**src/rtl/display_turn_ctrl.sv**
```systemverilog
// Display refresh scanner and two-player turn sequencer (placement, then alternating fire turns).
// Optional fire-turn timeout is built when macro FIRE_TIMEOUT_EN is defined.
module display_turn_ctrl #(
    parameter int unsigned REFRESH_DIV    = 100000,
    parameter int unsigned SHIPS          = 5,
    parameter int unsigned TIMEOUT_CYCLES = 1000000000
) (
    input  logic       clk,
    input  logic       reset,
    input  logic       start,
    input  logic       turn_done,
    input  logic       game_over,
    output logic [2:0] refreshcounter,
    output logic [7:0] anode,
    output logic       p1place,
    output logic       p2place,
    output logic       p1fire,
    output logic       p2fire,
    output logic [3:0] ships_left
);

    localparam int unsigned PW = $clog2(REFRESH_DIV);
    localparam int unsigned SW = 4;
    localparam int unsigned TW = 32;

    // Elaboration-time parameter sanity checks
    if (REFRESH_DIV < 2) begin : g_bad_div
        $error("REFRESH_DIV must be at least 2");
    end
    if (SHIPS < 1 || SHIPS > 15) begin : g_bad_ships
        $error("SHIPS must be in 1..15");
    end
    if (TIMEOUT_CYCLES < 2) begin : g_bad_tmo
        $error("TIMEOUT_CYCLES must be at least 2");
    end

    typedef enum logic [2:0] {
        IDLE     = 3'd0,
        P1_PLACE = 3'd1,
        P2_PLACE = 3'd2,
        P1_FIRE  = 3'd3,
        P2_FIRE  = 3'd4
    } state_t;

    state_t        state;
    state_t        state_next;
    logic [SW-1:0] ships_next;
    logic          p1place_next;
    logic          p2place_next;
    logic          p1fire_next;
    logic          p2fire_next;

    logic [PW-1:0] presc;
    logic          presc_wrap;
    logic          turn_done_q;
    logic          turn_edge;
    logic          timeout_hit;

    assign presc_wrap = (presc == PW'(REFRESH_DIV - 1));
    assign turn_edge  = turn_done & ~turn_done_q;

    // Digit scan: prescaler, digit index and one-cold anode
    always_ff @(posedge clk or posedge reset) begin
        if (reset) begin
            presc          <= '0;
            refreshcounter <= 3'd0;
            anode          <= 8'b1111_1110;
        end else if (presc_wrap) begin
            presc          <= '0;
            refreshcounter <= refreshcounter + 3'd1;
            anode          <= ~(8'd1 << (refreshcounter + 3'd1));
        end else begin
            presc <= presc + PW'(1);
        end
    end

`ifdef FIRE_TIMEOUT_EN
    logic [TW-1:0] tmo_cnt;

    // Fire-turn cycle counter, restarted on every state change or confirm edge
    always_ff @(posedge clk or posedge reset) begin
        if (reset) begin
            tmo_cnt <= '0;
        end else if (state_next != state || turn_edge) begin
            tmo_cnt <= '0;
        end else if (state == P1_FIRE || state == P2_FIRE) begin
            tmo_cnt <= tmo_cnt + TW'(1);
        end
    end

    assign timeout_hit = (tmo_cnt == TW'(TIMEOUT_CYCLES - 1));
`else
    assign timeout_hit = 1'b0;
`endif

    // State register; flags and ship count are registered alongside it
    always_ff @(posedge clk or posedge reset) begin
        if (reset) begin
            state       <= IDLE;
            turn_done_q <= 1'b0;
            ships_left  <= '0;
            p1place     <= 1'b0;
            p2place     <= 1'b0;
            p1fire      <= 1'b0;
            p2fire      <= 1'b0;
        end else begin
            state       <= state_next;
            turn_done_q <= turn_done;
            ships_left  <= ships_next;
            p1place     <= p1place_next;
            p2place     <= p2place_next;
            p1fire      <= p1fire_next;
            p2fire      <= p2fire_next;
        end
    end

    // Next-state and ship-count logic; game_over outranks a turn pass
    always_comb begin
        state_next = state;
        ships_next = ships_left;
        unique case (state)
            IDLE: begin
                if (start) begin
                    state_next = P1_PLACE;
                    ships_next = SW'(SHIPS);
                end
            end
            P1_PLACE: begin
                if (turn_edge) begin
                    if (ships_left == SW'(1)) begin
                        state_next = P2_PLACE;
                        ships_next = SW'(SHIPS);
                    end else begin
                        ships_next = ships_left - SW'(1);
                    end
                end
            end
            P2_PLACE: begin
                if (turn_edge) begin
                    if (ships_left == SW'(1)) begin
                        state_next = P1_FIRE;
                        ships_next = '0;
                    end else begin
                        ships_next = ships_left - SW'(1);
                    end
                end
            end
            P1_FIRE: begin
                ships_next = '0;
                if (game_over) begin
                    state_next = IDLE;
                end else if (turn_edge || timeout_hit) begin
                    state_next = P2_FIRE;
                end
            end
            P2_FIRE: begin
                ships_next = '0;
                if (game_over) begin
                    state_next = IDLE;
                end else if (turn_edge || timeout_hit) begin
                    state_next = P1_FIRE;
                end
            end
            default: begin
                state_next = IDLE;
                ships_next = '0;
            end
        endcase
    end

    // Phase flag decode of the upcoming state
    always_comb begin
        p1place_next = 1'b0;
        p2place_next = 1'b0;
        p1fire_next  = 1'b0;
        p2fire_next  = 1'b0;
        unique case (state_next)
            P1_PLACE: p1place_next = 1'b1;
            P2_PLACE: p2place_next = 1'b1;
            P1_FIRE:  p1fire_next  = 1'b1;
            P2_FIRE:  p2fire_next  = 1'b1;
            default:  ;
        endcase
    end

endmodule
```
**config.mk**
```make
export PLATFORM = ihp-sg13g2
export DESIGN_NAME = display_turn_ctrl
export DESIGN_NICKNAME = d
export VERILOG_FILES = /design/src/rtl/display_turn_ctrl.sv
export SDC_FILE = /design/constraint.sdc
export NUM_CORES = 1
export LEC_CHECK = 0
export ABC_AREA = 0
export BUFFER_PORTS_ARGS = -buffer_cell sg13g2_buf_1
export CORE_MARGIN = 20
export CORE_UTILIZATION = 35
export DETAILED_ROUTE_END_ITERATION = 8
export PLACE_DENSITY = 0.54
export SLEW_MARGIN = 20
export SYNTH_ARGS = -nofsm -noshare
export SYNTH_HDL_FRONTEND = slang
export SYNTH_SLANG_ARGS = --single-unit
```
**constraint.sdc**
```tcl
create_clock -name clk -period 1.2 [get_ports clk]
set_clock_uncertainty 0.05 [all_clocks]
set_input_delay 0.06 -clock clk [delete_from_list [all_inputs] [get_ports clk]]
set_output_delay 0.06 -clock clk [all_outputs]
set_load 0.005 [all_outputs]
```
---- Word level (Yosys, flattened, before mapping) ----
Index checks and enable logic that the tools add are counted.
cells by class
  add/subtract/negate cells ............... 3
  $mul .................................... 0
  divide/modulo/power cells ............... 0
  magnitude comparators ................... 0
  eq/ne operators ......................... 13
  shift operators ......................... 1
  mux-type cells .......................... 21
  bitwise operators ....................... 3
  reduce and logical (&&, ||, !) cells .... 2
operator list
  kind                     count
  $mux W3                  9
  $mux W4                  5
  $add A17 B1 Y17 const B  1
  $eq A17 B17 Y1 const B   1
  $mux W17                 1
  $pmux W3 S5              1
  $eq A3 B2 Y1 const B     4
  $pmux W4 S3              1
  $not A8 Y8               1
  $shl A1 B3 Y8 const A    1
  $eq A3 B1 Y1 const B     2
  $eq A3 B3 Y1 const B     2
  $ne A2 B2 Y1 const B     3
  $eq A4 B1 Y1 const B     1
  $mux W1                  4
  $sub A4 B1 Y4 const B    1
  $add A3 B1 Y3 const B    1
  $logic_not A3 Y1         1
  $reduce_and A3 Y1        1
  $and A1 B1 Y1            1
  $not A1 Y1               1
storage, ports and cells
  flip-flop bits (word level) ............. 40
  bits in latches ......................... 0
  memory bits (writable) .................. 0
  bits in read-only memories .............. 0
  input port bits ......................... 5
  output and inout bits ................... 19
  logic and storage cells ................. 53
  memories kept ........................... 0

---- Longest topological paths before layout ----
Gate-level depths: netlist (run 1).
  word-level depth ........................ 7
  mapped depth ............................ 6
  mapped depth without buffers ............ 4

---- Worst setup path after synthesis (run 1) ----
Ideal clock, no wire load.
  path kind ............................... flip-flop to flip-flop
  from .................................... register presc[7]
  to ...................................... register anode[0]
  library setup time ...................... 0.122 ns
  data arrival time ....................... 1.113 ns
  required time ........................... 1.028 ns
  slack ................................... -0.085 ns
  stages on the path, launching flop included .. 6
  path buffers ............................ 1
  clock period less this slack ............ 1.285 ns
  cell sequence ........................... dfrbpq_1 nor2b_2 nand4_1 nor4_2 buf_8 mux2_1
on the way
  longest elaborated chain between the ends .. 1
ends and longest elaborated chain
  item                    line  RTL
  from (decl)             53    logic [PW-1:0] presc;
  from (signal assigned)  73    presc <= presc + PW'(1);
  $eq A17 B17 Y1          59    assign presc_wrap = (presc == PW'(REFRESH_DIV - 1));
  to (signal assigned)    71    anode <= ~(8'd1 << (refreshcounter + 3'd1));
  to (decl)               14    output logic [7:0] anode,
No other way between the ends.
A chain may end at the register's enable or synchronous reset.

---- Worst setup path in the final report (run 1) ----
  from .................................... register presc[3]
  to ...................................... register anode[4]
Same word-level chain as after synthesis.

==> results of run 1 <==
worst min-delay path, cell delays in order:
cell and delay, ps:
buf_1 100, o21ai_1 100, nor2b_1 30
registers in the layout, summed over array words and instances, names as in the netlist:
register and cells:
presc 17, anode 8, ships_left 4, refreshcounter 3
state 2, p1fire 1, p1place 1, p2fire 1
p2place 1, turn_done_q 1
metal layers:
layer	vias up	part of all wire (%)	global-route usage, %
Metal1	865	-	-
Metal4	0	1.3	0
Metal2	666	55	10.91
Metal5	-	0	0
Metal3	11	44	6.312
logic make-up after synthesis:
logic type / Yosys count
flip-flops: 39
buffers and inverters: 26
AO/OA/AOI/OAI: 21
XOR/XNOR: 18
AND/OR/NAND/NOR: 94
multiplexers: 8
cell usage in the layout, fill, tap and decap left out, types with 3 or more instances in the layout:
cell | synthesis | layout
nor2b_1 | 11 | 11
and2_1 | 6 | 6
nand3_1 | 11 | 11
buf_4 | 0 | 10
o21ai_1 | 6 | 6
a22oi_1 | 3 | 3
mux2_1 | 5 | 5
nor3_1 | 14 | 14
nand2b_1 | 5 | 5
and4_1 | 3 | 3
nand2_1 | 9 | 9
a21o_1 | 3 | 3
a21oi_1 | 8 | 8
nand4_1 | 6 | 6
dlygate4sd3_1 | 0 | 3
dfrbpq_2 | 0 | 4
xnor2_1 | 10 | 10
nor2_1 | 8 | 8
nand3b_1 | 5 | 5
dfrbpq_1 | 39 | 35
xor2_1 | 8 | 8
buf_1 | 5 | 56
mux2_2 | 3 | 3
inv_1 | 18 | 19
nor4_1 | 6 | 5
or3_1 | 4 | 4
cell type report:
type                       instances  area, sq um
clock inverter                     1        5.443
sequential                        39         1918
fill                             622         5717
multi-input combinational        141         1550
timing repair buffer              59        499.0
inverter                          18        97.98
clock buffer                      14        166.9
repair_timing:
action,CTS,global route
setup buffers,0,1
hold buffers,2,1
hold endpoints to repair,2,1
resized for setup,0,5
endpoints found under the setup margin,0,11
Yosys cell counts:
library cell / number
nand3_1: 11
nor2b_2: 1
nand2_1: 9
buf_8: 1
a21o_1: 3
inv_1: 18
xnor2_1: 10
and2_1: 6
and3_1: 1
nand3b_1: 5
o21ai_1: 6
buf_1: 5
mux2_1: 5
nor3_1: 14
nor4_2: 1
buf_2: 2
nand2_2: 1
a221oi_1: 1
nand2b_1: 5
mux2_2: 3
or2_1: 2
and4_1: 3
a21oi_1: 8
nand4_1: 6
nor2_1: 8
or3_1: 4
a22oi_1: 3
nor4_1: 6
nor2b_1: 11
dfrbpq_1: 39
xor2_1: 8
how the worst max path moves through the flow:
stage / start / to / slack [ps] / depth (start not counted)
2_1_floorplan: presc[15] / anode[0] / -80 / 5
3_3_place_gp: presc[15] / anode[4] / 40 / 5
3_5_place_dp: presc[7] / anode[4] / 20 / 5
4_1_cts: presc[7] / anode[4] / 20 / 5
5_1_grt: presc[3] / anode[4] / 9 / 5
6_report: presc[3] / anode[4] / 60 / 5
metrics by stage:
stage               setup TNS (ps)  hold slack [ps]  total power, mW  std cells  setup slack [ps]
floorplan                   -422.7            42.23            2.281        206            -79.28
global placement                 0            144.8            2.431        253             42.18
detailed placement               0            148.0            2.429        253             19.12
CTS                              0            1.042            3.064        270             16.20
global route                     0            67.68            3.190        272             8.783
finish                           0            45.11            3.031        272             62.91
where the power goes:
group / internal (mW) / switching (mW) / total, mW
registers: 1.89 / 0.0698 / 1.96
clock network: 0.324 / 0.302 / 0.627
logic: 0.226 / 0.221 / 0.446
total: 2.44 / 0.593 / 3.03
==> flow_metrics.py, run 1 <==
metrics = {
    "outcome": {
        "status": "finished, final reports clean",
    },
    "drt": {
        "viasPerCell": 5.669,
        "drt-initial-drc-count": 79,
        "ant_nets": 0,
        "wl_metal4_um": 73,
        "drc": 0,
        "wl_metal3_um": 2470,
        "num_vias": 1542,
        "drt_pass1_iterations": 4,
        "avgRoutedWirePerCell_um": 20.86,
        "drt-total-wl_um": 5673,
        "metal2_length_um": 3130,
    },
    "worst_setup_path": {
        "rrSetupSlack_ps": 60,
        "crit_buf_inv": 1,
        "cp_slowest_cell": "dfrbpq_1",
        "cp_cell_sequence": "and4_1 > nand2_2 > nor4_2 > buf_8 > mux2_2",
        "worstPathRequired_ps": 1260,
        "critPathArrivalTime_ps": 1200,
        "crit_family": "simple AND/OR/NAND/NOR gates",
        "cp-end-kind": "flip-flop",
        "slowest_delay_ps": 210,
        "r2r_end": "anode[4]",
        "reg2reg_depth": 5,
        "reg2reg_from": "presc[3]",
        "critical_path_class": "reg -> reg",
        "start_kind": "flip-flop",
        "crit_fanout": 8,
    },
    "finish": {
        "final_layout_size_suffix_gt1_share_pct": 9.191,
        "area_growth_pct": 16.87,
        "antenna_cells": 0,
        "stdcell_area_sq_um": 4237,
        "final_nets": 273,
        "final_core_util_pct": 42.56,
    },
    "synth": {
        "synthesis.nets": 211,
        "netlist_area_sq_um": 3625,
        "synth_cell_types": 31,
        "synth_xor_area_share_pct": 7.207,
        "synth_seq_cells": 39,
        "synth_comb_area_leader": "simple AND/OR/NAND/NOR gates",
        "synth-compound-area-share_pct": 5.853,
        "synth_area_leaders": "dfrbpq_1 53%, xnor2_1 4.0%, nor3_1 3.5%, xor2_1 3.2%, nand3_1 2.8%",
        "synthCells": 206,
        "synth_top_area_share_pct": 52.70,
        "yosysWarningCount": 1,
        "avgSynthCellArea_sq_um": 17.60,
        "seq_area_frac_synth_pct": 52.70,
        "muxShareOfSynthArea_pct": 4.154,
        "yosys.area.top_type": "dfrbpq_1",
        "yosys.area_share.simple_pct": 25.23,
    },
    "sta": {
        "setup_viol": 0,
        "hold_viol": 0,
        "period_minus_slack_ps": 1137,
        "worst_pin_slew_ps": 244.9,
        "fmax_mhz": 879.4,
        "drv_fanout": 0,
        "period_share_pct": 94.76,
        "relSlewSlack_pct": 90.23,
        "slew_violations": 0,
        "rsz0062_at_grt": "false",
    },
    "floorplanning": {
        "ios": 24,
        "taps": 0,
        "rows": 26,
        "die_h_um": 141.8,
        "core_sq_um": 9954,
        "start_util_pct": 36.42,
        "die_w_um": 141.8,
        "die_area_sq_um": 20100,
    },
    "clocking": {
        "clk_pin_slew_ps": 40,
        "clk_latency_ps": 230,
        "clockBufferDepth": 2,
        "cts_buffers": 9,
        "cts_tree": "done",
        "root_buffer": "buf_4",
        "clock_sinks": 39,
        "cts_htree_levels": 3,
    },
    "placement": {
        "io_buffers": 23,
        "gp_congestion": 0.4531,
        "post-dp-hpwl_um": 4317,
        "place_area_sq_um": 3972,
    },
    "pwr": {
        "power.density_nw_per_um2": 715.5,
        "p_leak_nw": 373.3,
        "vdd_drop_max_mv": 5.001,
    },
    "min_path": {
        "hold_path.startpoint": "start",
        "hold_depth": 3,
        "holdPathEnd": "p1place",
        "hold_class": "in -> reg",
    },
    "flow_run": {
        "cap_viol_max_count": 0,
    },
    "grt": {
        "grt_pass1_vias": 1639,
        "antenna_found_initial": 0,
        "grt_pass1_wl_um": 9352,
        "grt_max_degree": 9,
        "overflow": 0,
        "grt.total_usage_pct": 4.162,
    },
}
(Power assumes the default switching activity.)
==> inputs of run 2 (changes only) <==
--- a/config.mk
+++ b/config.mk
@@ -11,6 +11,7 @@
 export CORE_UTILIZATION = 35
 export DETAILED_ROUTE_END_ITERATION = 8
 export PLACE_DENSITY = 0.54
+export RECOVER_POWER = 100
 export SLEW_MARGIN = 20
 export SYNTH_ARGS = -nofsm -noshare
 export SYNTH_HDL_FRONTEND = slang
==> run 2 against run 1 <==
Power decreased by 0.15%. Clock-buffer cell count stayed put. Sequential cell count did not move. Clock power is essentially flat. Final cell count unchanged. Combinational power is 1% lower. First-iteration DRC count increased by 6.3%. Routed wire length is essentially flat. Highest routed layer unchanged.
==> flow_metrics.py, run 2 (synthesized netlist as in run 1, its figures left out) <==
metrics = {
    "clocking": {
        "cts_tree": "done",
        "clock_sinks": 39,
        "cts_buffers": 9,
        "clockBufferDepth": 2,
        "clk_latency_ps": 230,
        "cts_htree_levels": 3,
        "root_buffer": "buf_4",
        "clk_pin_slew_ps": 40,
    },
    "pwr": {
        "p_sw_mw": 0.5942,
        "p_comb_share_pct": 14.6,
        "p_int_mw": 2.432,
        "vdd_drop_max_mv": 5.001,
        "seq_power_share_pct": 64.7,
        "switching_share_pct": 19.63,
        "power_mw": 3.027,
        "power.density_nw_per_um2": 717.5,
        "p_leak_nw": 373.8,
        "p_clk_share_pct": 20.7,
    },
    "placement": {
        "pre_cts_ws_ps": 19.12,
        "io_buffers": 23,
        "gp_congestion": 0.4531,
        "place_area_sq_um": 3972,
        "post-dp-hpwl_um": 4317,
        "dp_cells": 253,
    },
    "floorplanning": {
        "core_sq_um": 9954,
        "die_h_um": 141.8,
        "die_area_sq_um": 20100,
        "taps": 0,
        "die_w_um": 141.8,
        "ios": 24,
        "start_util_pct": 36.42,
        "rows": 26,
    },
    "worst_setup_path": {
        "slowest_delay_ps": 210,
        "critical_path_class": "reg -> reg",
        "cp_cell_sequence": "and4_1 > nand2_2 > nor4_2 > buf_8 > mux2_2",
        "cp_slowest_cell": "dfrbpq_1",
        "critPathArrivalTime_ps": 1200,
        "crit_fanout": 8,
        "worstPathRequired_ps": 1260,
        "crit_family": "simple AND/OR/NAND/NOR gates",
        "start_kind": "flip-flop",
        "crit_buf_inv": 1,
        "cp-end-kind": "flip-flop",
    },
    "finish": {
        "layout_commonest_cell": "buf_1",
        "top_register": "presc",
        "antenna_cells": 0,
        "mostFrequentLayoutCells": "58 x buf_1, 35 x dfrbpq_1, 19 x inv_1",
        "regArea_sq_um": 1918,
        "final_nets": 273,
        "final-instance-count-excl-fill": 272,
        "area_growth_pct": 16.37,
        "largest_reg_flops": 17,
        "final_layout_size_suffix_gt1_share_pct": 8.456,
        "largestRegisters": "presc (17), anode (8), ships_left (4)",
        "multiInputGateArea_sq_um": 1550,
        "stdcell_area_sq_um": 4218,
        "fill_cells": 623,
    },
    "sta": {
        "drv_fanout": 0,
        "relSlewSlack_pct": 90.23,
        "rsz0062_at_grt": "false",
        "period_minus_slack_ps": 1137,
        "worst_pin_slew_ps": 245.1,
        "hold_viol": 0,
        "slew_violations": 0,
        "setup_viol": 0,
        "fmax_mhz": 879.4,
        "fin_tns_setup_ps": 0,
        "setup_ws_ps": 62.91,
        "period_share_pct": 94.76,
    },
    "drt": {
        "viasPerCell": 5.699,
        "num_vias": 1550,
        "drt-total-wl_um": 5678,
        "avgRoutedWirePerCell_um": 20.88,
        "drt-initial-drc-count": 84,
        "drt_pass1_iterations": 4,
        "ant_nets": 0,
        "drc": 0,
    },
    "grt": {
        "grt_max_degree": 9,
        "top_usage_layer": "Metal2",
        "use_metal3_pct": 6.312,
        "grt_use_metal2_pct": 10.91,
        "use_metal4_pct": 0,
        "overflow": 0,
        "grt_pass1_wl_um": 9352,
        "antenna_found_initial": 0,
        "grt_pass1_vias": 1639,
        "grt.total_usage_pct": 4.162,
    },
    "min_path": {
        "hold_class": "in -> reg",
    },
    "flow_run": {
        "cap_viol_max_count": 0,
    },
    "outcome": {
        "status": "finished, final reports clean",
    },
}
==> run 2: power groups by stage <==
| stage | Clock (mW) | Sequential (mW) | Combinational [mW] |
|---|---|---|---|
| 4_1_cts | 0.650 | 1.96 | 0.456 |
| 3_3_place_gp | 0 | 1.98 | 0.448 |
| 6_report | 0.627 | 1.96 | 0.441 |
| 5_1_grt | 0.701 | 1.97 | 0.512 |
| 3_5_place_dp | 0 | 1.98 | 0.447 |
| 2_1_floorplan | 0 | 1.96 | 0.322 |
==> run 2: per-stage QoR <==
step	hold WS [ps]	util [%]
6_report	45.80	42.38
2_1_floorplan	42.23	-
4_1_cts	1.042	41.96
5_1_grt	67.68	42.38
3_5_place_dp	148.0	39.90
3_3_place_gp	144.8	39.90
==> run 2: cell type report <==
class	instances	area share (%)
Clock inverter	1	0.1290
Multi-Input combinational cell	141	36.73
Inverter	18	2.323
Sequential cell	39	45.46
Clock buffer	14	3.957
Timing Repair Buffer	59	11.40
==> run 2: tightest hold or removal path, stage by stage <==
cell	delay, ps
buf_1	100
o21ai_1	100
nor2b_1	30
==> run 2: final timing paths <==
check | startpoint | end | slack [ps] | depth (start not counted)
setup / recovery | presc[3] | anode[4] | 60 | 5
hold / removal | start | p1place | 50 | 3
setup reg to reg | presc[3] | anode[4] | 60 | 5
hold reg to reg | presc[1] | presc[1] | 240 | 1
max in group asynchronous | reset | presc[4] | 220 | 5
min in group asynchronous | reset | p2fire | 360 | 3
==> run 2: routing by layer <==
| metal | wire (um) | vias up | share of wire, % |
|---|---|---|---|
| Metal1 | - | 865 | - |
| Metal2 | 3129 | 674 | 55 |
| Metal3 | 2475 | 11 | 44 |
| Metal4 | 73 | 0 | 1.3 |
| Metal5 | 0 | - | 0 |
==> run 2: repair_timing <==
item / 4_1_cts / 5_1_grt
endpoints found under the hold margin: 2 / 1
setup buffers: 0 / 1
hold buffers: 2 / 1
resized for setup: 0 / 5
setup endpoints to repair: 0 / 11
==> inputs of run 3 (changes only) <==
--- a/config.mk
+++ b/config.mk
@@ -6,7 +6,7 @@
 export NUM_CORES = 1
 export LEC_CHECK = 0
 export ABC_AREA = 0
-export BUFFER_PORTS_ARGS = -buffer_cell sg13g2_buf_1
+export BUFFER_PORTS_ARGS = -buffer_cell sg13g2_buf_2
 export CORE_MARGIN = 20
 export CORE_UTILIZATION = 35
 export DETAILED_ROUTE_END_ITERATION = 8
==> run 3 against run 2 <==
Power grew 0.33%. Final cell count decreased by 0.37%. Routed wire length grew 1.2%. Combinational power increased by 5.4%. Global-route usage increased by 0.076 points. Via count is 0.13% lower. Sequential share of layout area rose by 0.075 points. Critical path depth stayed put. First-iteration DRC count down 1.2%. Sequential power about the same. Maximum frequency fell by 0.16%. Highest routed layer unchanged.
==> flow_metrics.py, run 3 (synthesized netlist as in run 1, its figures left out) <==
metrics = {
    "outcome": {
        "status": "finished, final reports clean",
    },
    "floorplanning": {
        "die_w_um": 141.8,
        "die_area_sq_um": 20100,
        "rows": 26,
        "start_util_pct": 36.42,
        "die_h_um": 141.8,
        "taps": 0,
        "ios": 24,
        "core_sq_um": 9954,
    },
    "pwr": {
        "p_leak_nw": 375.4,
        "p_int_mw": 2.436,
        "p_comb_share_pct": 15.3,
        "power.density_nw_per_um2": 721.7,
        "switching_share_pct": 19.75,
        "p_sw_mw": 0.5997,
        "seq_power_share_pct": 64.3,
        "p_clk_share_pct": 20.4,
        "vdd_drop_max_mv": 7.739,
    },
    "clocking": {
        "clk_pin_slew_ps": 40,
        "clock_sinks": 39,
        "root_buffer": "buf_4",
        "cts_buffers": 9,
        "cts_htree_levels": 3,
        "clockBufferDepth": 2,
        "cts_tree": "done",
        "clk_latency_ps": 230,
    },
    "drt": {
        "drt-initial-drc-count": 83,
        "metal2_length_um": 3081,
        "drt-total-wl_um": 5748,
        "wl_metal4_um": 62,
        "ant_nets": 0,
        "drc": 0,
        "num_vias": 1548,
        "drt_pass1_iterations": 4,
        "avgRoutedWirePerCell_um": 21.21,
        "wl_metal3_um": 2603,
        "viasPerCell": 5.712,
    },
    "worst_setup_path": {
        "crit_fanout": 8,
        "critPathArrivalTime_ps": 1200,
        "worstPathRequired_ps": 1260,
        "cp-end-kind": "flip-flop",
        "start_kind": "flip-flop",
        "critical_path_class": "reg -> reg",
    },
    "sta": {
        "hold_viol": 0,
        "worst_pin_slew_ps": 297.1,
        "period_minus_slack_ps": 1139,
        "hold-worst-slack_ps": 18.14,
        "setup_viol": 0,
        "relSlewSlack_pct": 88.15,
        "setup_ws_ps": 61.13,
        "slew_violations": 0,
        "rsz0062_at_grt": "true",
        "drv_fanout": 0,
        "fmax_mhz": 878.1,
        "period_share_pct": 94.91,
    },
    "placement": {
        "post-dp-hpwl_um": 4341,
        "pre_cts_ws_ps": 45.73,
        "io_buffers": 23,
        "dp_cells": 253,
        "gp_congestion": 0.4531,
    },
    "finish": {
        "final_layout_size_suffix_gt1_share_pct": 8.856,
        "antenna_cells": 0,
        "area_growth_pct": 16.07,
        "final-instance-count-excl-fill": 271,
        "fill_cells": 630,
        "largest_reg_flops": 17,
        "final_core_util_pct": 42.27,
        "final_nets": 272,
        "layout_commonest_cell": "buf_1",
        "largestRegisters": "presc (17), anode (8), ships_left (4)",
        "mostFrequentLayoutCells": "57 x buf_1, 36 x dfrbpq_1, 19 x inv_1",
        "top_register": "presc",
    },
    "flow_run": {
        "cap_viol_max_count": 0,
    },
    "grt": {
        "overflow": 0,
        "grt_pass1_vias": 1634,
        "grt_pass1_wl_um": 9439,
        "grt_max_degree": 9,
        "antenna_found_initial": 0,
        "grt.total_usage_pct": 4.239,
    },
    "min_path": {
        "hold_class": "in -> reg",
    },
}
==> run 3: cell count changes in the layout (fill, tap and decap cells not counted) <==
cell           delta
dfrbpq_1          +1
dlygate4sd3_1     -1
buf_2             +2
buf_4             -1
dfrbpq_2          -1
nor4_1            -1
buf_1             -1
nor4_2            +1
==> run 3: layout make-up <==
| cell class | count | area [sq um] | share of cell area (%) |
|---|---|---|---|
| multi-input combinational | 141 | 1560 | 37.08 |
| clock inverter | 1 | 5.443 | 0.1294 |
| clock buffer | 14 | 166.9 | 3.967 |
| sequential | 39 | 1916 | 45.54 |
| timing repair buffer | 58 | 460.9 | 10.95 |
| inverter | 18 | 97.98 | 2.329 |
==> run 3: power groups by stage <==
stage                     logic (mW)  clock network [mW]  registers, mW
after floorplan                0.322                   0           1.96
after global placement         0.484                   0           1.98
after detailed placement       0.479                   0           1.98
after CTS                      0.492               0.641           1.95
after global routing           0.530               0.695           1.96
final                          0.465               0.620           1.95
==> run 3: stage by stage <==
step,TNS [ps],instance area [sq um],total power [mW]
5_1_grt,-18.34,4208,3.186
4_1_cts,0,4240,3.086
3_5_place_dp,0,4035,2.455
2_1_floorplan,-422.7,3629,2.281
6_report,0,4208,3.037
3_3_place_gp,0,4035,2.460
==> run 3: what timing repair did <==
action	4_1_cts	5_1_grt
hold endpoints to repair	3	0
endpoints found under the setup margin	0	7
setup buffers	0	1
hold buffers	2	0
gates resized for setup	0	3
==> run 3: worst paths after layout <==
check,to,start,depth (start not counted),slack [ps]
worst max-delay path,anode[6],presc[2],5,60
max in group asynchronous,presc[4],reset,4,510
worst min register to register,presc[1],presc[1],1,250
worst min-delay path,p1place,start,3,20
worst max register to register,anode[6],presc[2],5,60
min in group asynchronous,p2fire,reset,2,70
==> run 3: layer usage <==
| metal | vias to the layer above | track usage, % | share of wire (%) |
|---|---|---|---|
| Metal2 | 674 | 10.93 | 54 |
| Metal1 | 864 | - | - |
| Metal4 | 0 | 0 | 1.1 |
| Metal3 | 10 | 6.561 | 45 |
| Metal5 | - | 0 | 0 |
==> run 3: critical path, stage by stage (launching register included) <==
cell      delay [ps]
dfrbpq_1         220
and4_1           190
nand2_2           70
nor4_2           180
buf_8            130
mux2_2           170
